$ cat src/rtl/cipher_unload.sv
// cipher_unload: reads the ciphertext word by word from the encryption block's
// cipher RAM and streams it out as bytes, MSB-first, over valid/ready.
// Optional feature macro: CIPHER_UNLOAD_CHECKSUM_EN appends one XOR checksum
// byte after the last data byte and moves byte_last onto it.
module cipher_unload #(
  parameter int parameter_set = 1,
  parameter int n = (parameter_set == 1) ? 3488 :
                    (parameter_set == 2) ? 4608 :
                    (parameter_set == 3) ? 6688 :
                    (parameter_set == 4) ? 6960 : 8192,
  parameter int m = (parameter_set == 1) ? 12 : 13,
  parameter int t = (parameter_set == 1) ? 64 :
                    (parameter_set == 2) ? 96 :
                    (parameter_set == 3) ? 128 :
                    (parameter_set == 4) ? 119 : 128,
  parameter int l = m * t,
  parameter int ram_depth = (l + 31) / 32,
  parameter int NB = (l + 7) / 8,
  localparam int AW = (ram_depth > 1) ? $clog2(ram_depth) : 1
) (
  input  logic          clk,
  input  logic          rst,
  input  logic          start,
  output logic          rd_en_c,
  output logic [AW-1:0] addr_rd_c,
  input  logic [31:0]   cipher,
  output logic [7:0]    byte_out,
  output logic          byte_valid,
  input  logic          byte_ready,
  output logic          byte_last,
  output logic          busy,
  output logic          done
);

  if (parameter_set < 1 || parameter_set > 5 || l > n) begin : g_bad_params
    $error("cipher_unload: unsupported parameter_set");
  end

`ifdef CIPHER_UNLOAD_CHECKSUM_EN
  localparam bit CHK_EN = 1'b1;
`else
  localparam bit CHK_EN = 1'b0;
`endif

  // Bytes carried by the final (possibly partial) word, and its last byte index.
  localparam int unsigned   LAST_BYTES = NB - 4 * (ram_depth - 1);
  localparam logic [1:0]    LAST_IDX   = 2'(LAST_BYTES - 1);
  localparam logic [AW-1:0] LAST_ADDR  = AW'(ram_depth - 1);

  typedef enum logic [2:0] {IDLE, REQ, LOAD, SEND, FIN} state_t;

  state_t      state;
  logic [31:0] word_q;
  logic [1:0]  byte_idx;
  logic        final_word;
  logic [1:0]  word_last_idx;
  logic        handshake;

`ifdef CIPHER_UNLOAD_CHECKSUM_EN
  logic [7:0]  xor_q;
  logic        chk_phase;
`endif

  assign final_word    = (addr_rd_c == LAST_ADDR);
  assign word_last_idx = final_word ? LAST_IDX : 2'd3;
  assign handshake     = byte_valid & byte_ready;

  function automatic logic [7:0] pick(input logic [31:0] w, input logic [1:0] i);
    case (i)
      2'd0:    pick = w[31:24];
      2'd1:    pick = w[23:16];
      2'd2:    pick = w[15:8];
      default: pick = w[7:0];
    endcase
  endfunction

  // byte_last on a data byte only when no checksum byte follows it.
  function automatic logic data_last(input logic fw, input logic [1:0] idx);
    data_last = !CHK_EN && fw && (idx == LAST_IDX);
  endfunction

  // Unload FSM with registered outputs.
  always_ff @(posedge clk) begin
    if (rst) begin
      state      <= IDLE;
      rd_en_c    <= 1'b0;
      addr_rd_c  <= '0;
      byte_out   <= '0;
      byte_valid <= 1'b0;
      byte_last  <= 1'b0;
      busy       <= 1'b0;
      done       <= 1'b0;
      word_q     <= '0;
      byte_idx   <= '0;
`ifdef CIPHER_UNLOAD_CHECKSUM_EN
      xor_q      <= '0;
      chk_phase  <= 1'b0;
`endif
    end else begin
      done <= 1'b0;
      case (state)
        IDLE: begin
          if (start) begin
            state     <= REQ;
            rd_en_c   <= 1'b1;
            busy      <= 1'b1;
            addr_rd_c <= '0;
`ifdef CIPHER_UNLOAD_CHECKSUM_EN
            xor_q     <= '0;
            chk_phase <= 1'b0;
`endif
          end
        end
        REQ: state <= LOAD;
        LOAD: begin
          word_q     <= cipher;
          byte_idx   <= '0;
          byte_out   <= cipher[31:24];
          byte_valid <= 1'b1;
          byte_last  <= data_last(final_word, 2'd0);
          state      <= SEND;
        end
        SEND: begin
          if (handshake) begin
`ifdef CIPHER_UNLOAD_CHECKSUM_EN
            xor_q <= xor_q ^ byte_out;
`endif
            // The checksum byte leaves byte_idx at the final data index, so
            // it falls through to the frame-end branch below.
            if (byte_idx != word_last_idx) begin
              byte_idx  <= byte_idx + 2'd1;
              byte_out  <= pick(word_q, byte_idx + 2'd1);
              byte_last <= data_last(final_word, byte_idx + 2'd1);
            end else if (!final_word) begin
              byte_valid <= 1'b0;
              byte_last  <= 1'b0;
              byte_out   <= '0;
              addr_rd_c  <= addr_rd_c + 1'b1;
              state      <= REQ;
            end else begin
`ifdef CIPHER_UNLOAD_CHECKSUM_EN
              if (!chk_phase) begin
                chk_phase <= 1'b1;
                byte_out  <= xor_q ^ byte_out;
                byte_last <= 1'b1;
              end else begin
                chk_phase  <= 1'b0;
                byte_valid <= 1'b0;
                byte_last  <= 1'b0;
                byte_out   <= '0;
                done       <= 1'b1;
                state      <= FIN;
              end
`else
              byte_valid <= 1'b0;
              byte_last  <= 1'b0;
              byte_out   <= '0;
              done       <= 1'b1;
              state      <= FIN;
`endif
            end
          end
        end
        FIN: begin
          rd_en_c <= 1'b0;
          busy    <= 1'b0;
          state   <= IDLE;
        end
        default: state <= IDLE;
      endcase
    end
  end

endmodule

$ cat config.mk
export PLATFORM = ihp-sg13g2
export DESIGN_NAME = cipher_unload
export DESIGN_NICKNAME = d
export VERILOG_FILES = /design/src/rtl/cipher_unload.sv
export SDC_FILE = /design/constraint.sdc
export NUM_CORES = 1
export LEC_CHECK = 0
export BUFFER_PORTS_ARGS = -buffer_cell sg13g2_buf_4
export CAP_MARGIN = 5
export CORE_ASPECT_RATIO = 0.9
export CORE_MARGIN = 24
export CORE_UTILIZATION = 23
export CTS_CLUSTER_SIZE = 7
export DETAILED_ROUTE_END_ITERATION = 16
export PLACE_DENSITY = 0.46
export SKIP_LAST_GASP = 1
export SLEW_MARGIN = 20
export SYNTH_ARGS = -nofsm -noshare
export SYNTH_HDL_FRONTEND = slang
export SYNTH_SLANG_ARGS = --single-unit
$ cat constraint.sdc
create_clock -name clk -period 1.1 [get_ports clk]
set_clock_uncertainty 0.1 [all_clocks]
set_input_delay 0.055 -clock clk [delete_from_list [all_inputs] [get_ports clk]]
set_output_delay 0.055 -clock clk [all_outputs]
set_load 0.02 [all_outputs]
After elaboration in Yosys (flattened, before gate mapping)
Cells that the tools add are included.
W data, S select, Z words.
Storage, ports and cells
  register bits after elaboration: 54
  output and inout port bits: 18
  logic and storage cells: 67
Operators by class
  add/sub/neg operators: 2
  equal/unequal tests: 14
  muxes and demuxes: 26
  bitwise gates (word level): 3
  reduce and logical (&&, ||, !) cells: 13
Operators by type and width (number)
  $pmux W8 S3: 1
  $mux W5: 4
  $mux W8: 2
  $pmux W8 S2: 1
  $mux W3: 4
  $ne A2 B2 Y1 const B: 6
  $pmux W3 S4: 1
  $pmux W5 S2: 1
  $reduce_and A3 Y1: 3
  $eq A3 B2 Y1 const B: 2
  $mux W1: 6
  $pmux W1 S2: 3
  $reduce_bool A2 Y1: 3
  $add A5 B1 Y5 const B: 1
  $eq A5 B5 Y1 const B: 1
  $reduce_and A5 Y1: 1
  $eq A2 B2 Y1 const B: 2
  $mux W2: 2
  $pmux W2 S2: 1
  $reduce_and A2 Y1: 2
  $reduce_or A4 Y1: 1
  $eq A3 B1 Y1 const B: 1
  $eq A3 B3 Y1 const B: 1
  $logic_not A3 Y1: 1
  6 further kinds: 7

Longest topological paths before layout
Gate-level depths: netlist of the first run.
  depth in word-level cells: 6
  gate-level depth with buffers: 7

Worst setup path before layout of the first run
OpenSTA, ideal clock, no wires.
  path kind: reg-to-reg
  start: register byte_valid
  end: register addr_rd_c[4]
  setup time: 127 ps
  arrival time: 880 ps
  setup slack: -8 ps
  stages on the path, launching flop included: 5
  period minus slack after synthesis: 1108 ps
  path through: dfrbpq_1 > nand4_1 > nor4_1 > a22oi_1 > o21ai_1
On the way
  cells in the longest elaborated chain, start to end: 3
Ends and longest elaborated chain
  from (decl): RTL line 28  | output logic byte_valid,
  from (signal assigned): RTL line 89  | byte_valid <= 1'b0;
  from (signal assigned): RTL line 119  | byte_valid <= 1'b1;
  from (signal assigned): RTL line 135  | byte_valid <= 1'b0;
  $and A1 B1 Y1: RTL line 66  | assign handshake = byte_valid & byte_ready;
  $ne A2 B2 Y1 (no line)
  $reduce_and A5 Y1 (no line)
  to (signal assigned): RTL line 138  | addr_rd_c <= addr_rd_c + 1'b1;
  to (decl): RTL line 25  | output logic [AW-1:0] addr_rd_c,
Every way passes these cells.
A chain may end at the register's enable or synchronous reset.

Worst setup path after layout of the first run
  start: register state[2]
  end: register byte_out[7]
On the way
  cells in the longest elaborated chain, start to end: 3
  elaborated cells between the ends (all ways): 6
  classes of those cells: eq/ne: 3; mux: 1; reduce/logical: 2
Ends and longest elaborated chain
  from (decl): RTL line 52  | state_t state;
  from (signal assigned): RTL line 85  | state <= IDLE;
  from (signal assigned): RTL line 104  | state <= REQ;
  from (signal assigned): RTL line 114  | REQ: state <= LOAD;
  $eq A3 B2 Y1: RTL line 101  | case (state)
  $ne A2 B2 Y1 (no line) / $reduce_bool A2 Y1 (equally long branches)
  $reduce_and A2 Y1 (no line)
  to (signal assigned): RTL line 118  | byte_out <= cipher[31:24];
  to (signal assigned): RTL line 132  | byte_out <= pick(word_q, byte_idx + 2'd1);
  to (decl): RTL line 27  | output logic [7:0] byte_out,
Several ways; a longest one is shown, not always the timed one.

==> metrics.md, run 1 <==
| Metric | Value |
|---|---|
| Most common cell after layout, fill and taps aside | `buf_4` |
| Final setup fails | `0` |
| Ports | `54` |
| Vias in the first global route | `2533` |
| Dpl cells | `378` |
| Die area | `around 33000 um^2` |
| Die W | `about 190 um` |
| Setup CP Type | `reg -> reg` |
| Max frequency | `just over 0.9 GHz` |
| Share of the synthesized area in the top cell type | `53.86%` |
| Layout Cells excl Fill | `435` |
| Crit path DAT | `1020 ps` |
| Netlist Area Pre-Place | `about 4200 um^2` |
| DRC | `0` |
| Clk pwr share | `between 20 and 30%` |
| Routed len/inst | `22.79 um` |
| Hold Path Class | `in -> reg` |
| Rel. slew slack | `92.50%` |
| Seq/Total Area, Yosys | `53.86%` |
| CP max FO | `8` |
| Num CTS Buffers | `9` |
| Fin crit share | `97.20%` |
| Critical path's top delay family | `simple AND/OR/NAND/NOR gates` |
| Post-DP HPWL | `7799 um` |
| Post-Syn Instances | `about 250` |
| Worst slew pin tran | `between 150 and 200 ps` |
| CP Launch Type | `register` |
| Via count | `approximately 2300` |
| Die H | `between 150 and 200 um` |
| Critical path buffer and inverter count | `2` |
| Worst-case clock buffer depth | `2` |
| Most frequent cells in the layout | `61 x buf_4, 56 x nand2_1, 46 x tiehi, 42 x a21oi_1, 39 x dfrbpq_1` |
| Placer Congestion | `between 0.5 and 0.6` |
| Area leader, netlist | `dfrbpq_1` |
| H-tree depth | `3` |
| Inserted Diodes | `0` |
| Pint | `around 3.3 mW` |
| Fin. Hold Viols | `0` |
| GRT Total Usage | `4.168%` |
| Worst-skew pair later-pin latency | `180 ps` |
| Placed Area | `5521 um^2` |
| Crit-path slowest cell | `dfrbpq_2` |
| Leak pwr | `around 740 nW` |
| Status | `finished, final reports clean` |
| Placeable Area | `approximately 18000 um^2` |
| Crit. End Element | `register` |
| Share of layout cells above drive strength 1 | `26.44%` |
| Switching share of power | `17.51%` |
| Peak supply drop | `between 0.007 and 0.008 V` |
| Iteration-0 DRC Markers | `56` |
| Initial antenna violation count | `0` |
| Synth top area cells | `dfrbpq_1 54%, nand2_1 10%, a21oi_1 9.8%, mux2_1 3.5%, nand3b_1 3.0%` |
| WP data required | `1050 ps` |
| First-pass GRT wire length | `approximately 16000 um` |
| Max-fanout violation count | `0` |
| Pins over their slew limit | `0` |
| Logic pwr share | `approximately an eighth` |
| Synth Warn # | `1` |
| Final Net Count | `around 470` |
| Switch Pwr | `around 0.70 mW` |
| RSZ-0062 raised after global routing | `true` |
| #FFs+latches synth | `46` |
| 1st-pass router iterations | `6` |
| TritonCTS Sinks | `46` |
| Final instance area | `roughly 6500 um^2` |
| CTS tree | `done` |
| Power per cell area | `approximately 600 nW/um^2` |
| # rows | `33` |
| Yosys cell types | `26` |
| CTS clk-pin slew, worst paths | `approximately 30 ps` |
| Worst-path cell chain | `nand3b_1 -> buf_4 -> buf_4 -> a221oi_1 -> nand3b_1 -> a21oi_1` |
| Min Tclk post-route | `around 1100 ps` |
| Largest net degree at the start of global routing | `9` |
| Syn avg cell area | `approximately 17 um^2` |
| Vias/cell | `between 5 and 6` |
| GR Overflow Total | `0` |
| Sequential power share | `roughly three fifths` |
| N_taps | `0` |
| Port bufs | `53` |
| Routed Antenna Nets | `0` |
| Area growth from synthesis to layout | `55.29%` |
| Crit path largest cell delay | `between 150 and 200 ps` |
| Maxcap violations | `0` |
| Root Driver | `buf_8` |
| Final Util | `36.66%` |
| Final wirelength | `9915 um` |
| Initial Util | `around a quarter` |
## worst reg2reg max path, stage delays in order (launching register included)
cell      delay, ps
dfrbpq_2        190
nand3b_1        120
buf_4           110
buf_4           100
a221oi_1        140
nand3b_1        130
a21oi_1          50
## metrics by stage
stage	setup TNS [ps]	worst slack, ps	hold slack, ps	total power [mW]
global placement	-243.8	-60.76	127.5	2.815
finish	0	30.84	15.13	4.009
detailed placement	-239.8	-64.02	128.9	2.815
global route	-331.1	-48.33	15.81	4.166
CTS	0	5.344	14.10	4.009
floorplan	0	14.58	60.76	2.614
## final timing paths
| path | slack, ps | startpoint | cells after the start | endpoint |
|---|---|---|---|---|
| setup / recovery | 30 | state[2]$_SDFFE_PP0P_ | 6 | byte_out[7]$_SDFFE_PP0P_ |
| hold / removal | 20 | rst | 3 | busy$_SDFFE_PP0P_ |
| setup reg to reg | 30 | state[2]$_SDFFE_PP0P_ | 6 | byte_out[7]$_SDFFE_PP0P_ |
| hold reg to reg | 200 | word_q[20]$_SDFFE_PP0P_ | 2 | word_q[20]$_SDFFE_PP0P_ |
## sequential cells by signal, indices dropped and copies added (netlist names)
signal	cells
byte_idx	2
done	1
byte_valid	1
byte_last	1
word_q	24
addr_rd_c	5
byte_out	8
state	3
busy	1
## cells in the mapped netlist
cell type	n
a221oi_1	8
nor2b_1	1
nor4_2	1
a21oi_1	45
mux2_1	8
nand4_1	3
or2_1	2
nand3b_1	10
nand3_1	2
tiehi	1
nand2_1	60
a21o_1	2
nor2b_2	1
a22oi_1	8
buf_8	1
dfrbpq_1	46
nor3_1	3
buf_1	12
buf_2	5
inv_1	7
o21ai_1	6
and3_1	2
nand2b_1	7
nor4_1	4
nor2_2	2
nor2_1	5
## metal layers
layer	track usage [%]	routed length (um)
Metal5	0	0
Metal4	0	224
Metal3	8.054	5166
Metal2	8.625	4524
## power by group through the flow
stage	sequential, mW	combinational [mW]	clock (mW)
floorplan	2.43	0.185	0
global placement	2.43	0.389	0
detailed placement	2.43	0.389	0
CTS	2.40	0.459	1.15
global route	2.41	0.545	1.21
finish	2.41	0.494	1.11
## kinds of logic after synthesis
group / after synthesis / share of synthesized area [%]
other cells: 1 / 0.1735
flops: 46 / 53.86
mux: 8 / 3.469
buf+inv: 25 / 4.640
compound gates: 69 / 16.52
simple gates: 103 / 21.34
## what timing repair did
item,4_1_cts,5_1_grt
setup buffers,2,11
endpoints found under the setup margin,8,43
resized for setup,4,30
hold buffers,28,0
pin swaps,4,9
endpoints found under the hold margin,28,0
## layout make-up
class	instances	area [um^2]
Clock buffer	14	248.6
Clock inverter	2	10.89
Tie cell	46	333.8
Sequential cell	46	2266
Inverter	7	38.10
Multi-Input combinational cell	180	1809
Timing Repair Buffer	140	1791
Fill cell	1151	11230
Power figures use the tool's default switching activity.
==> run 2, diff against run 1 <==
- PLACE_DENSITY: 0.46 -> 0.44
- SLEW_MARGIN: 20 -> unset
- clock period: 1.1 -> 1.3 ns (I/O delays scaled with it)
==> metrics.md, run 2 (same netlist as run 1, synthesis figures left out) <==
| Metric | Value |
|---|---|
| Status | `finished, final reports clean` |
| Die H | `~180 um` |
| CTS clk-pin slew, worst paths | `30 ps` |
| Metal3 global-route usage | `7.661%` |
| Metal2 Track Usage GR | `between 9 and 10%` |
| Final Net Count | `439` |
| Area growth from synthesis to layout | `44.71%` |
| WP data required | `about 1300 ps` |
| GR Overflow Total | `0` |
| Initial Util | `23.61%` |
| 1st-pass router iterations | `4` |
| Top Registers | `word_q (24), byte_out (8), addr_rd_c (5)` |
| Pint | `between 2 and 3 mW` |
| Min Tclk post-route | `1173 ps` |
| Most frequent cells in the layout | `60 x nand2_1, 54 x buf_4, 46 x dfrbpq_1, 46 x tiehi, 45 x a21oi_1` |
| Initial antenna violation count | `0` |
| Most Crowded Layer GR | `Metal2` |
| Placer Congestion | `0.5040` |
| Routed len/inst | `24.02 um` |
| Vias/cell | `around 5.2` |
| Leak pwr | `755.2 nW` |
| CTS tree | `done` |
| Logic pwr share | `a little over a tenth` |
| Vias in the first global route | `2384` |
| Max FFs per register | `24` |
| Hold WS | `around 6.2 ps` |
| Worst slew pin tran | `roughly 260 ps` |
| H-tree depth | `3` |
| DRC | `0` |
| Crit path DAT | `~1100 ps` |
| Max frequency | `around 0.85 GHz` |
| Rel. slew slack | `roughly nine tenths` |
| Fin. Hold Viols | `0` |
| Fin crit share | `between 90% and 100%` |
| Most flops, register | `word_q` |
| N_taps | `0` |
| Clk pwr share | `~27%` |
| Final setup fails | `0` |
| Switching share of power | `roughly 17%` |
| # rows | `33` |
| Worst-skew pair later-pin latency | `roughly 180 ps` |
| Die W | `between 150 and 200 um` |
| Die area | `33460 um^2` |
| Maxcap violations | `0` |
| Share of layout cells above drive strength 1 | `~18%` |
| Max-fanout violation count | `0` |
| First-pass GRT wire length | `15490 um` |
| Iteration-0 DRC Markers | `145` |
| Largest net degree at the start of global routing | `9` |
| Ports | `54` |
| Num CTS Buffers | `9` |
| Port bufs | `between 50 and 60` |
| Via count | `2113` |
| Placeable Area | `approximately 18000 um^2` |
| Setup CP Type | `reg -> reg` |
| Pins over their slew limit | `0` |
| Final Util | `34.16%` |
| TritonCTS Sinks | `46` |
| Post-DP HPWL | `approximately 7700 um` |
| CP Launch Type | `register` |
| Final wirelength | `approximately 9700 um` |
| GRT Total Usage | `around 4.2%` |
| Fillcell total | `~1200` |
| Root Driver | `buf_8` |
| Sequential power share | `62.2%` |
| Power per cell area | `roughly 540 nW/um^2` |
| GRT Metal4 Usage | `0%` |
| Inserted Diodes | `0` |
| Peak supply drop | `roughly 0.0081 V` |
| Hold Path Class | `in -> reg` |
| Most common cell after layout, fill and taps aside | `nand2_1` |
| CP max FO | `6` |
| Switch Pwr | `roughly 0.56 mW` |
| Routed Antenna Nets | `0` |
| Worst-case clock buffer depth | `2` |
| Crit. End Element | `register` |
| Hold Path Stages | `3` |
| Reg2reg path depth | `4` |
run 2: changes by cell type in the layout (fill, tap and decap cells not counted), sizes merged:
cell	change
buf	-31
dlygate4sd3	-1
run 2: repair_timing:
| item | in CTS | in global routing |
|---|---|---|
| endpoints found under the hold margin | 27 | 0 |
| resized for setup | 0 | 2 |
| setup endpoints to repair | 0 | 26 |
| setup buffers | 0 | 3 |
| hold buffers | 27 | 0 |
run 2: final timing paths:
check                                              start                         to  slack, ps
worst max-delay path            byte_idx[0]$_SDFFE_PP0P_  addr_rd_c[4]$_SDFFE_PP0P_        130
worst min-delay path                                 rst          busy$_SDFFE_PP0P_          6
worst max register to register  byte_idx[0]$_SDFFE_PP0P_  addr_rd_c[4]$_SDFFE_PP0P_        130
worst min register to register         busy$_SDFFE_PP0P_          busy$_SDFFE_PP0P_        200
run 2: power by group through the flow:
stage	logic [mW]	registers [mW]	clock network (mW)
after detailed placement	0.309	2.06	0
after global placement	0.309	2.06	0
after floorplan	0.157	2.05	0
final	0.359	2.04	0.878
after CTS	0.361	2.04	0.904
after global routing	0.404	2.04	0.958
run 2: cell type report:
cell class                 instances  area [um^2]  share of cell area (%)
timing repair buffer             113         1466                   24.21
inverter                           7        38.10                  0.6293
multi-input combinational        180         1740                   28.74
tie                               46        333.8                   5.514
sequential                        46         2253                   37.22
clock inverter                     2        10.89                  0.1798
clock buffer                       9        212.3                   3.506
run 2: layer usage:
layer	part of all wire, %	routed length, um
Metal5	0	0
Metal4	0.27	26
Metal2	47	4577
Metal3	52	5076
run 2: stage by stage:
| stage | setup WS, ps | instance area [um^2] | power [mW] | cells | TNS, ps |
|---|---|---|---|---|---|
| final | 127.1 | 6055 | 3.274 | 403 | 0 |
| after global routing | -5.060 | 6055 | 3.404 | 403 | -7.921 |
| after CTS | 54.38 | 6020 | 3.303 | 400 | 0 |
| after detailed placement | 61.98 | 5356 | 2.365 | 362 | 0 |
| after global placement | 71.11 | 5356 | 2.366 | 362 | 0 |
| after floorplan | 192.3 | 4511 | 2.211 | 297 | 0 |
run 2: worst max-delay path, cell delays in order (launching register included):
cell,delay [ps]
dfrbpq_1,230
nand4_1,250
nor4_1,270
a22oi_1,140
o21ai_1,50
==> run 3, diff against run 2 <==
- CELL_PAD_IN_SITES_DETAIL_PLACEMENT: unset -> 1
- CELL_PAD_IN_SITES_GLOBAL_PLACEMENT: unset -> 1
- PLACE_DENSITY: 0.44 -> 0.52
==> metrics.md, run 3 (same netlist as run 1, synthesis figures left out) <==
| Metric | Value |
|---|---|
| Worst-path cell chain | `nand4_1 -> nor4_1 -> a22oi_1 -> o21ai_1` |
| Crit. End Element | `register` |
| Fin crit share | `roughly 90%` |
| Max-fanout violation count | `0` |
| DRC | `0` |
| Final wirelength | `~10000 um` |
| Most frequent cells in the layout | `60 x nand2_1, 55 x buf_4, 46 x dfrbpq_1, 46 x tiehi, 45 x a21oi_1` |
| Final setup fails | `0` |
| Worst r2r src | `byte_idx[0]$_SDFFE_PP0P_` |
| CTS tree | `done` |
| Ports | `54` |
| Most flops, register | `word_q` |
| Num CTS Buffers | `9` |
| Setup CP Type | `reg -> reg` |
| Hold Path Stages | `3` |
| Largest net degree at the start of global routing | `9` |
| Vias/cell | `between 5 and 6` |
| Peak supply drop | `between 0.006 and 0.007 V` |
| CTS clk-pin slew, worst paths | `approximately 30 ps` |
| 1st-pass router iterations | `4` |
| Final Net Count | `439` |
| Metal3 routed wirelength | `between 5000 and 6000 um` |
| Fin worst setup slack | `~97 ps` |
| Min Tclk post-route | `between 1000 and 1500 ps` |
| Reg2reg path depth | `4` |
| First-pass GRT wire length | `16000 um` |
| GRT Total Usage | `between 4 and 5%` |
| Crit-path slowest cell | `nand4_1` |
| Routed len/inst | `between 20 and 25 um` |
| Worst-skew pair later-pin latency | `170 ps` |
| Crit path largest cell delay | `~290 ps` |
| Worst-case clock buffer depth | `2` |
| RSZ-0062 raised after global routing | `false` |
| Hold Path Sink | `word_q[7]$_SDFFE_PP0P_` |
| Max frequency | `0.8311 GHz` |
| Die H | `about 180 um` |
| Dpl ws | `70.99 ps` |
| Status | `finished, final reports clean` |
| Iteration-0 DRC Markers | `60` |
| Power per cell area | `between 500 and 600 nW/um^2` |
| H-tree depth | `3` |
| Die area | `33460 um^2` |
| Post-DP HPWL | `approximately 8300 um` |
| Rel. slew slack | `approximately nine tenths` |
| Placer Congestion | `0.5091` |
| Initial Util | `23.61%` |
| Worst r2r dst | `addr_rd_c[4]$_SDFFE_PP0P_` |
| Hold Path Class | `in -> reg` |
| TNS Setup | `0 ps` |
| Top sig layer | `Metal4` |
| Area growth from synthesis to layout | `44.19%` |
| Most common cell after layout, fill and taps aside | `nand2_1` |
| CP max FO | `7` |
| Via count | `2132` |
| Routed Antenna Nets | `0` |
| Fin. Hold Viols | `0` |
| Fillcell total | `1287` |
| Maxcap violations | `0` |
| # rows | `33` |
| Inserted Diodes | `0` |
| GR Overflow Total | `0` |
| Die W | `roughly 190 um` |
| Initial antenna violation count | `0` |
| Top Registers | `word_q (24), byte_out (8), addr_rd_c (5)` |
| Leak pwr | `729.0 nW` |
| Pins over their slew limit | `0` |
| Share of layout cells above drive strength 1 | `between 15 and 20%` |
| Port bufs | `53` |
| Vias in the first global route | `~2500` |
| WP data required | `1250 ps` |
| Metal4 WL | `about 44 um` |
| R2r setup slk | `100 ps` |
| N_taps | `0` |
| Max FFs per register | `24` |
| CP Launch Type | `register` |
| Metal2 wire length | `around 4700 um` |
| Crit path DAT | `1150 ps` |
| TritonCTS Sinks | `46` |
| Worst slew pin tran | `approximately 270 ps` |
| Root Driver | `buf_8` |
| Hold path start | `cipher[7]` |
| Placeable Area | `about 18000 um^2` |
==> run 3: power breakdown <==
group	switching (mW)	internal, mW	total [mW]
clock network	0.359	0.513	0.873
logic	0.171	0.187	0.358
registers	0.0322	2.01	2.04
==> run 3: cell type report <==
class	count	area [um^2]	area share (%)
clock buffers	9	212.3	3.519
tie cells	46	333.8	5.534
repair buffers	113	1450	24.03
flip-flops and latches	46	2253	37.35
inverters	7	38.10	0.6316
clock inverters	2	10.89	0.1805
multi-input cells	180	1735	28.75
==> run 3: worst max-delay path by stage <==
stage                                   startpoint                   endpoint  depth (start not counted)
after detailed placement     state[1]$_SDFFE_PP0P_   byte_out[0]$_SDFFE_PP0P_                          6
after global routing      byte_idx[0]$_SDFFE_PP0P_  addr_rd_c[2]$_SDFFE_PP0P_                          4
final                     byte_idx[0]$_SDFFE_PP0P_  addr_rd_c[4]$_SDFFE_PP0P_                          4
after floorplan            byte_valid$_SDFFE_PP0P_  addr_rd_c[4]$_SDFFE_PP0P_                          4
after global placement       state[2]$_SDFFE_PP0P_    word_q[22]$_SDFFE_PP0P_                          6
after CTS                    state[1]$_SDFFE_PP0P_   byte_out[0]$_SDFFE_PP0P_                          6
==> run 3: layer usage <==
metal | vias to the layer above | GRT usage, %
Metal1 | 1176 | -
Metal2 | 952 | 9.374
Metal3 | 4 | 7.868
Metal4 | 0 | 0
Metal5 | - | 0
==> run 3: stage by stage <==
| stage | hold WS, ps | util, % | cell area, um^2 | total power [mW] | cells |
|---|---|---|---|---|---|
| finish | 8.619 | 34.04 | 6033 | 3.271 | 403 |
| global route | 24.48 | 34.04 | 6033 | 3.407 | 403 |
| CTS | 5.794 | 33.97 | 6020 | 3.307 | 402 |
| detailed placement | 135.9 | 30.41 | 5389 | 2.374 | 366 |
| global placement | 136.7 | 30.41 | 5389 | 2.371 | 366 |
| floorplan | 70.76 | - | 4511 | 2.211 | 297 |
==> run 3: what timing repair did <==
action	4_1_cts	5_1_grt
gates resized for setup	0	1
setup buffers	0	1
hold endpoints to repair	26	0
endpoints found under the setup margin	0	15
hold buffers	25	0
==> run 3: worst max-delay path: cells and delay by family (launching register included) <==
kind / cells / cell delay (ps)
flops: 1 / 250
compound gates: 2 / 180
simple gates: 2 / 560
